**src/rtl/led_matrix_scan_ctrl.sv**
```systemverilog
// led_matrix_scan_ctrl: row/bit-plane scan controller for chained RGB LED panels with BCM and global dimming
// Ports: clk_i, rst_i (sync, active-low), en_i run enable, brightness_i global dimming value,
//        pix_rd_o/pix_addr_o/pix_data_i frame-buffer read port (1-cycle latency),
//        led_r_o/led_g_o/led_b_o per-panel serial data, shift_clk_o, latch_o, oe_n_o, row_sel_o panel pins,
//        frame_end_o end-of-frame pulse, busy_o high whenever not idle.
module led_matrix_scan_ctrl #(
    parameter int N_PANEL   = 4,
    parameter int ROWS      = 8,
    parameter int COLS      = 8,
    parameter int PWM_DEPTH = 8,
    parameter int CLK_DIV   = 2,
    parameter int BLANK_CYC = 4,
    parameter int DISP_UNIT = 16
) (
    input  logic                                 clk_i,
    input  logic                                 rst_i,
    input  logic                                 en_i,
    input  logic [PWM_DEPTH-1:0]                 brightness_i,
    output logic                                 pix_rd_o,
    output logic [$clog2(ROWS)+$clog2(COLS)-1:0] pix_addr_o,
    input  logic [N_PANEL*3*PWM_DEPTH-1:0]       pix_data_i,
    output logic [N_PANEL-1:0]                   led_r_o,
    output logic [N_PANEL-1:0]                   led_g_o,
    output logic [N_PANEL-1:0]                   led_b_o,
    output logic                                 shift_clk_o,
    output logic                                 latch_o,
    output logic                                 oe_n_o,
    output logic [ROWS-1:0]                      row_sel_o,
    output logic                                 frame_end_o,
    output logic                                 busy_o
);
    localparam int RW = $clog2(ROWS);
    localparam int CW = $clog2(COLS);
    localparam int PW = (PWM_DEPTH > 1) ? $clog2(PWM_DEPTH) : 1;
    localparam int WW = $clog2(DISP_UNIT + 1) + PWM_DEPTH;
    localparam int TW = WW + $clog2(2 * CLK_DIV + BLANK_CYC + 1);
    typedef enum logic [2:0] {IDLE, FETCH, SHIFT, BLANK, LATCH, DISPLAY} state_t;
    state_t                 state_q, state_d;
    logic [RW-1:0]          row_q, row_d;
    logic [CW-1:0]          col_q, col_d;
    logic [PW-1:0]          plane_q, plane_d;
    logic [TW-1:0]          cnt_q, cnt_d;
    logic [PWM_DEPTH-1:0]   bright_q, bright_d;
    logic [ROWS-1:0]        row_sel_q, row_sel_d;
    logic [N_PANEL-1:0]     led_r_q, led_r_d, led_g_q, led_g_d, led_b_q, led_b_d;
    logic [N_PANEL-1:0]     pix_r, pix_g, pix_b;
    logic [WW-1:0]          win, on_len;
    logic [WW+PWM_DEPTH-1:0] prod;
    logic                   first_shift, shift_last, blank_last, disp_last, go_idle;
    assign win         = WW'(DISP_UNIT) << plane_q;
    assign prod        = (WW+PWM_DEPTH)'(win) * (WW+PWM_DEPTH)'(bright_q);
    assign on_len      = WW'(prod >> PWM_DEPTH);
    assign first_shift = state_q == SHIFT && cnt_q == '0;
    assign shift_last  = cnt_q == TW'(2 * CLK_DIV - 1);
    assign blank_last  = state_q == BLANK && cnt_q == TW'(BLANK_CYC - 1);
    assign disp_last   = cnt_q == TW'(win) - TW'(1);
    // Frame-buffer data is only valid in the first SHIFT cycle, so it is fed straight
    // through then and held in the led flops for the rest of the shift.
    always_comb begin
        pix_r = '0;
        pix_g = '0;
        pix_b = '0;
        for (int p = 0; p < N_PANEL; p++) begin
            pix_r[p] = pix_data_i[(p * 3 + 0) * PWM_DEPTH + int'(plane_q)];
            pix_g[p] = pix_data_i[(p * 3 + 1) * PWM_DEPTH + int'(plane_q)];
            pix_b[p] = pix_data_i[(p * 3 + 2) * PWM_DEPTH + int'(plane_q)];
        end
    end
    assign pix_rd_o    = state_q == FETCH;
    assign pix_addr_o  = {row_q, col_q};
    assign led_r_o     = first_shift ? pix_r : led_r_q;
    assign led_g_o     = first_shift ? pix_g : led_g_q;
    assign led_b_o     = first_shift ? pix_b : led_b_q;
    assign shift_clk_o = state_q == SHIFT && cnt_q >= TW'(CLK_DIV);
    assign latch_o     = state_q == LATCH;
    assign oe_n_o      = !(state_q == DISPLAY && cnt_q < TW'(on_len));
    assign row_sel_o   = blank_last ? ROWS'(1) << row_q : row_sel_q;
    assign frame_end_o = state_q == DISPLAY && disp_last && plane_q == '0 && row_q == RW'(ROWS - 1);
    assign busy_o      = state_q != IDLE;
    assign go_idle     = frame_end_o && !en_i;
    always_comb begin
        state_d   = state_q;
        row_d     = row_q;
        col_d     = col_q;
        plane_d   = plane_q;
        cnt_d     = cnt_q + TW'(1);
        bright_d  = bright_q;
        row_sel_d = go_idle ? '0 : row_sel_o;
        led_r_d   = go_idle ? '0 : led_r_o;
        led_g_d   = go_idle ? '0 : led_g_o;
        led_b_d   = go_idle ? '0 : led_b_o;
        case (state_q)
            IDLE: begin
                cnt_d = '0;
                if (en_i) begin
                    row_d   = '0;
                    plane_d = PW'(PWM_DEPTH - 1);
                    col_d   = CW'(COLS - 1);
                    state_d = FETCH;
                end
            end
            FETCH: begin
                cnt_d   = '0;
                state_d = SHIFT;
            end
            SHIFT: if (shift_last) begin
                cnt_d   = '0;
                col_d   = col_q - CW'(1);
                state_d = col_q == '0 ? BLANK : FETCH;
            end
            BLANK: if (cnt_q == TW'(BLANK_CYC - 1)) begin
                cnt_d   = '0;
                state_d = LATCH;
            end
            LATCH: begin
                cnt_d    = '0;
                bright_d = brightness_i;
                state_d  = DISPLAY;
            end
            DISPLAY: if (disp_last) begin
                cnt_d   = '0;
                col_d   = CW'(COLS - 1);
                plane_d = plane_q == '0 ? PW'(PWM_DEPTH - 1) : plane_q - PW'(1);
                // ROWS is a power of 2, so the row counter wraps to 0 after the last row
                row_d   = plane_q == '0 ? row_q + RW'(1) : row_q;
                state_d = go_idle ? IDLE : FETCH;
            end
            default: state_d = IDLE;
        endcase
    end
    always_ff @(posedge clk_i) begin
        if (!rst_i) begin
            state_q   <= IDLE;
            row_q     <= '0;
            col_q     <= '0;
            plane_q   <= '0;
            cnt_q     <= '0;
            bright_q  <= '0;
            row_sel_q <= '0;
            led_r_q   <= '0;
            led_g_q   <= '0;
            led_b_q   <= '0;
        end else begin
            state_q   <= state_d;
            row_q     <= row_d;
            col_q     <= col_d;
            plane_q   <= plane_d;
            cnt_q     <= cnt_d;
            bright_q  <= bright_d;
            row_sel_q <= row_sel_d;
            led_r_q   <= led_r_d;
            led_g_q   <= led_g_d;
            led_b_q   <= led_b_d;
        end
    end
endmodule

```
**config.mk**
```make
export PLATFORM = ihp-sg13g2
export DESIGN_NAME = led_matrix_scan_ctrl
export DESIGN_NICKNAME = d
export VERILOG_FILES = /design/src/rtl/led_matrix_scan_ctrl.sv
export SDC_FILE = /design/constraint.sdc
export NUM_CORES = 1
export LEC_CHECK = 0
export BUFFER_PORTS_ARGS = -buffer_cell sg13g2_buf_4
export CORE_MARGIN = 25
export CORE_UTILIZATION = 55
export DETAILED_ROUTE_END_ITERATION = 16
export PLACE_DENSITY_LB_ADDON = 0.2
export SLEW_MARGIN = 10
export SYNTH_ARGS = -nofsm -noshare
export SYNTH_HDL_FRONTEND = slang
export SYNTH_SLANG_ARGS = --single-unit
```
**constraint.sdc**
```tcl
create_clock -name clk_i -period 2.6 [get_ports clk_i]
set_input_delay 0.26 -clock clk_i [delete_from_list [all_inputs] [get_ports clk_i]]
set_output_delay 0.26 -clock clk_i [all_outputs]
set_load 0.01 [all_outputs]
```
==> flow_summary.toml, run 1 <==
[min_path]
hp-class = "in -> reg"

[timing]
min_period_ns = 2.249
fin_crit_sh = 0.8651
maxSlewViolCount = 0
fin_worst_skew_ns = 0.004408
slew_headroom = 0.8411
rsz0062_at_grt = "false"
drv_fanout = 1
tightest_slew_ns = 0.3985
setup_tns_ns = 0
timing.fmax_mhz = 444.6
setup_viol = 0
hold_violations = 0

[floorplanning]
initial_utilization = 0.5620
fp-row-count = 32
chipHeight_um = 173
ios = 139
fp.dieArea_um2 = 29930
die_w_um = 173
tap-cell-count = 0
core_area_um2 = 14810

[critical_path]
path_common_cell = "buf_1"
cp.required_ns = 2.34
rrSetupSlack_ns = 0.76
slowest_stage = "dfrbpq_1"
crit_path_cell_trace = "buf_1, buf_1, nor2b_1, a22oi_1, o21ai_1, nand3_1, nor3_1, a221oi_1, a21o_1, buf_4"
cp-end-kind = "primary output"
start_kind = "register"
path_max_fanout = 7
critPathKind = "reg -> out"
cp.arrival_ns = 1.99
max_stage_delay_ns = 0.22

[yosys]
ys_seq_area_frac = 0.3356
synth_ff_type = "dfrbpq_1"
synthCells = 524
yosysUniqueCellTypes = 36
ys_ff_latch = 57
avgSynthCellArea_um2 = 15.88
yosysWarnings = 1
synth_area_um2 = 8321

[final_layout]
seq_area_um2 = 2792
final_cell_mix = "139 x buf_4, 57 x dfrbpq_1, 57 x tiehi"
multi_input_comb_area_um2 = 4692
drive_gt1_frac = 0.2364
finalNetCount = 838
instances_no_fill = 736
area_delta_synth_final_pct = 29.33
fillers = 685
final_common_cell = "buf_4"
antenna_cells = 0

[pwr]
p_per_area_nw_per_um2 = 235.3
p_clk_frac = 0.293
power.switching_mw = 0.5184
p_seq_frac = 0.492
irDropWorstVdd_mv = 5.355
intPower_mw = 2.013
leakage_nw = 328.9
power.share.switching = 0.2048
combPwrFrac = 0.215

[detailed_routing]
num_vias = 4373
drtIter0Drc = 256
dr.max_layer_used = "Metal4"
drt-metal2-wl_mm = 11.19
drt-total-wl_mm = 19.82
vias_per_cell = 5.942
wl_metal4_um = 573
avgRoutedWirePerCell_um = 26.93
dr.pass1.iters = 4
metal3_wirelength_mm = 8.059
drtAntennaViolNets = 0
drc_errors = 0

[place]
gp_congestion = 0.5910
portBuffers = 138
dpl.hpwl_mm = 16.67
dp.cells = 712

[run_status]
status = "finished, violations left"
violations = "max-fanout violations"

[cts]
cts_tree = "built"
clk_latency_ns = 0.33
postCtsHoldBufs = 0
cts_max_level = 4
cts-root-buf = "buf_4"
cts_resized = 0
cts_buffers = 17
cts_setup_buffers = 0
clock_path_buffers = 2
clk_pin_slew_worst_paths_ns = 0.03
cts_num_sinks = 57

[global_route]
grt_usage = 0.08905
overflow = 0
grt_max_degree = 17
grt_pass1_wl_mm = 30.71
grt_pass1_vias = 4524
antenna_found_initial = 0

[job]
maxCapViolCount = 0
synth_stat cells (all sizes together), types with 7 or more instances:
cell / instances / area [um2]
a21oi: 54 / 500.8
and2: 15 / 136.1
nor3: 14 / 141.5
xnor2: 9 / 130.6
a221oi: 9 / 130.6
nor2: 54 / 420.9
xor2: 9 / 130.6
buf: 51 / 725.8
nand2: 50 / 373.8
inv: 19 / 103.4
nor2b: 41 / 372.0
o21ai: 28 / 254.0
nand2b: 7 / 63.50
nor4: 11 / 152.4
mux2: 12 / 217.7
nand3: 17 / 154.2
a21o: 12 / 152.4
dfrbpq: 57 / 2792
mux4: 28 / 1067
registers in the layout, summed over array words and instances, names as in the netlist, 4 cells and up:
| name | cells |
|---|---|
| bright_q | 8 |
| cnt_q | 17 |
| led_b_q | 4 |
| led_g_q | 4 |
| led_r_q | 4 |
| row_sel_q | 8 |
cells by family after synthesis:
group	after synthesis	synth area share
AND/OR/NAND/NOR	229	0.2455
AO/OA/AOI/OAI	109	0.1326
buffers and inverters	70	0.09965
flip-flops	57	0.3356
multiplexers	40	0.1544
XOR/XNOR	18	0.03140
other	1	0.0008722
power groups by stage:
stage          logic [mW]  registers, mW  clock network [mW]
6_report            0.544           1.25               0.741
5_1_grt             0.585           1.25               0.799
4_1_cts             0.541           1.25               0.757
3_5_place_dp        0.538           1.26                   0
3_3_place_gp        0.524           1.26                   0
2_1_floorplan       0.379           1.25                   0
metrics by stage:
stage               instance area (um2)  power [mW]  utilization  setup slack (ns)  hold WS [ns]
detailed placement                10330       1.796       0.6978            0.7107        0.3225
finish                            10760       2.532       0.7268            0.3506        0.1011
global placement                  10330       1.781       0.6978            0.7817        0.3129
global route                      10760       2.633       0.7268            0.1699       0.07703
CTS                               10760       2.545       0.7268            0.3545       0.08207
floorplan                          8727       1.630            -             1.053        0.2861
final timing paths:
path | from | endpoint | cells past startpoint
worst min register to register | bright_q[0] | bright_q[0] | 2
worst max register to register | plane_q[1] | cnt_q[4] | 9
worst max-delay path | plane_q[2] | oe_n_o | 10
worst min-delay path | brightness_i[4] | bright_q[4] | 3
worst max-delay path: cells and delay by family (launching register included):
family	cells	cell delay, ns
simple gates	3	0.41
compound gates	4	0.55
buf+inv	3	0.49
flops	1	0.22
cell type report:
| cell class | count | area share |
|---|---|---|
| Multi-Input combinational cell | 396 | 0.4360 |
| Sequential cell | 57 | 0.2595 |
| Timing Repair Buffer | 183 | 0.2165 |
| Tie cell | 57 | 0.03844 |
| Clock buffer | 17 | 0.03642 |
| Inverter | 19 | 0.009611 |
| Clock inverter | 7 | 0.003541 |
metal layers:
layer,global-route usage,vias to the layer above
Metal1,-,2263
Metal2,0.2351,2009
Metal3,0.1324,101
Metal4,0,0
Metal5,0,-
No activity file was read; power rests on OpenSTA's default activity.
==> inputs of run 2 (changes only) <==
- CORE_MARGIN: 25 -> default
==> run 2 against run 1 <==
  * The flow still finishes with violations (max-fanout violations)
  * Critical path depth stayed put
  * Setup slack got worse by 0.077 ns
  * Worst hold slack gained 0.0041 ns
  * Non-clock buffer count fell by 3
  * Power shrank 0.63%
  * Maximum frequency is 3.3% lower
  * Sequential share of layout area increased by 0.053 points
  * Largest cell class unchanged
==> flow_summary.toml, run 2 (synthesis results as in run 1) <==
[run_status]
status = "finished, violations left"
violations = "max-fanout violations"

[min_path]
hp-class = "in -> reg"

[cts]
cts_buffers = 17
postCtsHoldBufs = 0
cts_setup_buffers = 0
cts-root-buf = "buf_4"
clock_path_buffers = 2
clk_pin_slew_worst_paths_ns = 0.03
cts_num_sinks = 57
cts_resized = 0
clk_latency_ns = 0.33
cts_tree = "built"
cts_max_level = 4

[detailed_routing]
vias_per_cell = 6.004
num_vias = 4401
avgRoutedWirePerCell_um = 25.47
drt-metal2-wl_mm = 10.42
wl_metal4_um = 670
dr.max_layer_used = "Metal5"
drt-total-wl_mm = 18.67
drtIter0Drc = 283
drtAntennaViolNets = 0
drc_errors = 0
dr.pass1.iters = 4
metal3_wirelength_mm = 7.553

[critical_path]
cp.required_ns = 2.34
cp.arrival_ns = 2.07
slowest_stage = "mux4_1"
critPathKind = "reg -> out"
worst-path-buf-inv = 3
cp-end-kind = "primary output"
path_max_fanout = 8
max_stage_delay_ns = 0.29
crit_path_cell_trace = "buf_1, buf_1, mux4_1, and2_1, o21ai_1, nand3_1, a21o_1, a221oi_1, a21o_1, buf_4"
crit_family = "buffers and inverters"
start_kind = "register"
rrSetupSlack_ns = 0.64

[final_layout]
final_cell_mix = "139 x buf_4, 57 x dfrbpq_1, 57 x tiehi"
reg_top3 = "cnt_q x17, bright_q x8, row_sel_q x8"
final_common_cell = "buf_4"
area_delta_synth_final_pct = 29.07
finalNetCount = 835
design_area_um2 = 10740
top_register = "cnt_q"
instances_no_fill = 733
antenna_cells = 0
largest_register_ffs = 17
drive_gt1_frac = 0.2374
final_util = 0.7254

[global_route]
overflow = 0
grt_usage = 0.1014
antenna_found_initial = 0
grt_max_degree = 17
grt_pass1_vias = 4434
grt_pass1_wl_mm = 28.87

[job]
maxCapViolCount = 0

[pwr]
p_clk_frac = 0.291
leakage_nw = 337.2
intPower_mw = 2.012
irDropWorstVdd_mv = 5.392
combPwrFrac = 0.213
power.switching_mw = 0.5040
p_per_area_nw_per_um2 = 234.3
power.share.switching = 0.2003
p_seq_frac = 0.496

[floorplanning]
fp-row-count = 32
core_area_um2 = 14810
initial_utilization = 0.5620
fp.dieArea_um2 = 24960
tap-cell-count = 0
chipHeight_um = 158
ios = 139
die_w_um = 158

[place]
portBuffers = 138
placed_area_um2 = 10310
dpl.hpwl_mm = 15.58
dp.cells = 709
gp_congestion = 0.5954

[timing]
rsz0062_at_grt = "false"
timing.fmax_mhz = 429.9
setup_viol = 0
setup_tns_ns = 0
slew_headroom = 0.8421
fin_crit_sh = 0.8948
maxSlewViolCount = 0
hold_violations = 0
fin_worst_skew_ns = 0.004727
drv_fanout = 1
tightest_slew_ns = 0.3958
min_period_ns = 2.326
run 2: cell types whose count changed in the layout (fill, tap and decap cells not counted), sizes merged:
cell and change:
buf -3
run 2: power groups by stage:
stage | clock network, mW | logic, mW | registers (mW)
after floorplan | 0 | 0.379 | 1.25
after global placement | 0 | 0.520 | 1.26
after detailed placement | 0 | 0.530 | 1.26
after CTS | 0.746 | 0.534 | 1.25
after global routing | 0.787 | 0.577 | 1.25
final | 0.732 | 0.536 | 1.25
run 2: stage by stage:
| stage | setup slack, ns | total power, mW | hold WS, ns |
|---|---|---|---|
| 2_1_floorplan | 1.053 | 1.630 | 0.2861 |
| 3_3_place_gp | 0.6615 | 1.778 | 0.3133 |
| 3_5_place_dp | 0.6401 | 1.789 | 0.3191 |
| 4_1_cts | 0.2720 | 2.527 | 0.09249 |
| 5_1_grt | 0.1097 | 2.614 | 0.07338 |
| 6_report | 0.2736 | 2.516 | 0.1052 |
run 2: final timing paths:
| kind | start | to | depth (start not counted) |
|---|---|---|---|
| max | plane_q[1] | oe_n_o | 10 |
| min | brightness_i[0] | bright_q[0] | 3 |
| max reg2reg | plane_q[0] | row_sel_q[5] | 9 |
| min reg2reg | bright_q[0] | bright_q[0] | 2 |
run 2: tightest hold or removal path: cells and delay by family:
kind	cells	cell delay, ns
AOI/OAI and AO/OA	1	0.04
and+or+nand+nor	1	0.03
buffers and inverters	1	0.06
run 2: area by class of cell:
type | instances | area, um2
timing repair buffer | 180 | 2308
inverter | 19 | 103.4
multi-input combinational | 396 | 4692
clock inverter | 7 | 38.10
sequential | 57 | 2792
tie | 57 | 413.7
fill | 660 | 4066
clock buffer | 17 | 391.9
run 2: metal layers:
metal,track usage,up-vias
Metal4,0,2
Metal5,0,-
Metal1,-,2257
Metal2,0.2678,2019
Metal3,0.1511,123
==> inputs of run 3 (changes only) <==
- CELL_PAD_IN_SITES_DETAIL_PLACEMENT: default -> 1
- CELL_PAD_IN_SITES_GLOBAL_PLACEMENT: default -> 2
- CORE_UTILIZATION: 55 -> 38
==> run 3 against run 2 <==
  * The run still ends with max-fanout violations unresolved
  * Sequential share of layout area down 0.83 points
  * Core utilization down 20 points
  * Register-to-register slack better by 0.03 ns
  * Setup slack better by 0.040 ns
  * Non-clock buffer count down 1
  * Count of clock-buffer cells in the layout unchanged
  * Die area up 34%
  * Clock skew up 0.021 ns
  * First-iteration DRC count down 36%
  * Critical path depth down 1
  * Critical endpoint is now led_b_o[3]
  * Largest power group is now clock
==> flow_summary.toml, run 3 (synthesis results as in run 1) <==
[detailed_routing]
dr.pass1.iters = 4
drtAntennaViolNets = 0
drt-total-wl_mm = 21.54
num_vias = 4346
avgRoutedWirePerCell_um = 29.42
drc_errors = 0
drtIter0Drc = 182
vias_per_cell = 5.937

[critical_path]
cp.arrival_ns = 2.03
path_max_fanout = 8
r2r_cells = 9
rrSetupSlack_ns = 0.67
cp-end-kind = "primary output"
critPathKind = "reg -> out"
cp.required_ns = 2.34
worstReg2RegEnd = "led_g_q[2]"
regToRegStartpoint = "plane_q[2]"
start_kind = "register"

[job]
maxCapViolCount = 0

[final_layout]
drive_gt1_frac = 0.2418
area_delta_synth_final_pct = 33.34
final_cell_mix = "138 x buf_4, 57 x dfrbpq_1, 57 x tiehi"
final_common_cell = "buf_4"
reg_top3 = "cnt_q x17, bright_q x8, row_sel_q x8"
instances_no_fill = 732
finalNetCount = 834
design_area_um2 = 11100
top_register = "cnt_q"
antenna_cells = 0
largest_register_ffs = 17

[run_status]
status = "finished, violations left"
violations = "max-fanout violations"

[timing]
drv_fanout = 1
setup_tns_ns = 0
fin_crit_sh = 0.8794
fin_worst_skew_ns = 0.02544
rsz0062_at_grt = "false"
slew_headroom = 0.8384
timing.fmax_mhz = 437.3
setup_viol = 0
tightest_slew_ns = 0.4053
hold_violations = 0
min_period_ns = 2.287
maxSlewViolCount = 0

[pwr]
p_total_mw = 3.072
irDropWorstVdd_mv = 7.177
p_per_area_nw_per_um2 = 276.9
leakage_nw = 635.2

[floorplanning]
die_w_um = 183.0
core_area_um2 = 21170
tap-cell-count = 0
fp-row-count = 38
ios = 139
initial_utilization = 0.3931
chipHeight_um = 183.0
fp.dieArea_um2 = 33480

[global_route]
grt_pass1_wl_mm = 33.70
antenna_found_initial = 0
grt_usage = 0.08910
overflow = 0
grt_max_degree = 17
grt_pass1_vias = 4839

[cts]
clk_pin_slew_worst_paths_ns = 0.03
clock_path_buffers = 2
cts_num_sinks = 57
cts_resized = 0
cts_tree = "built"
cts_max_level = 4
cts-root-buf = "buf_8"
cts_buffers = 17
clk_latency_ns = 0.30
cts_setup_buffers = 0
postCtsHoldBufs = 0

[place]
placed_area_um2 = 10310
dpl.hpwl_mm = 17.71
gp_congestion = 0.6153
dp.cells = 708
portBuffers = 138

[min_path]
whs_endpoint = "bright_q[1]"
min_path_cells = 3
hp-class = "in -> reg"
hold_start = "brightness_i[1]"
## run 3: worst max-delay path by stage
stage          slack [ns]       start         end  cells past startpoint
2_1_floorplan        1.05  plane_q[2]      oe_n_o                      9
3_3_place_gp         0.68   cnt_q[13]  led_g_o[3]                      9
3_5_place_dp         0.63  plane_q[2]      oe_n_o                     10
4_1_cts              0.26   cnt_q[13]  led_b_o[3]                      9
5_1_grt              0.03    cnt_q[3]  led_b_o[3]                      9
6_report             0.31    cnt_q[3]  led_b_o[3]                      9
## run 3: worst max-delay path, stage by stage, from the launching register on
cell and delay, ns:
dfrbpq_1 0.25, nor4_1 0.18, nand2_1 0.13, nor3_2 0.12, and4_1 0.31, buf_1 0.20, buf_1 0.19, nor2_1 0.08
a21oi_1 0.12, buf_4 0.13
## run 3: layer usage
| metal | wire (um) | global-route usage |
|---|---|---|
| Metal3 | 9580 | 0.1426 |
| Metal4 | 352 | 0.002150 |
| Metal5 | 0 | 0 |
| Metal2 | 11610 | 0.2202 |
## run 3: layout make-up
cell class                 count  area (um2)
sequential                    57        2792
clock inverter                 7       38.10
multi-input combinational    396        4692
tie                           57       413.7
inverter                      19       103.4
fill                        1464       10070
timing repair buffer         179        2306
clock buffer                  17       749.3
## run 3: metrics by stage
step	hold slack, ns	setup WS, ns	utilization
floorplan	0.2861	1.053	-
global placement	0.3098	0.6771	0.4870
detailed placement	0.3257	0.6288	0.4870
CTS	0.1188	0.2632	0.5242
global route	0.05833	0.02958	0.5242
finish	0.1214	0.3135	0.5242
## run 3: power breakdown
part	switching, mW	internal (mW)
clock	0.356	0.928
combinational	0.225	0.314
sequential	0.0197	1.23
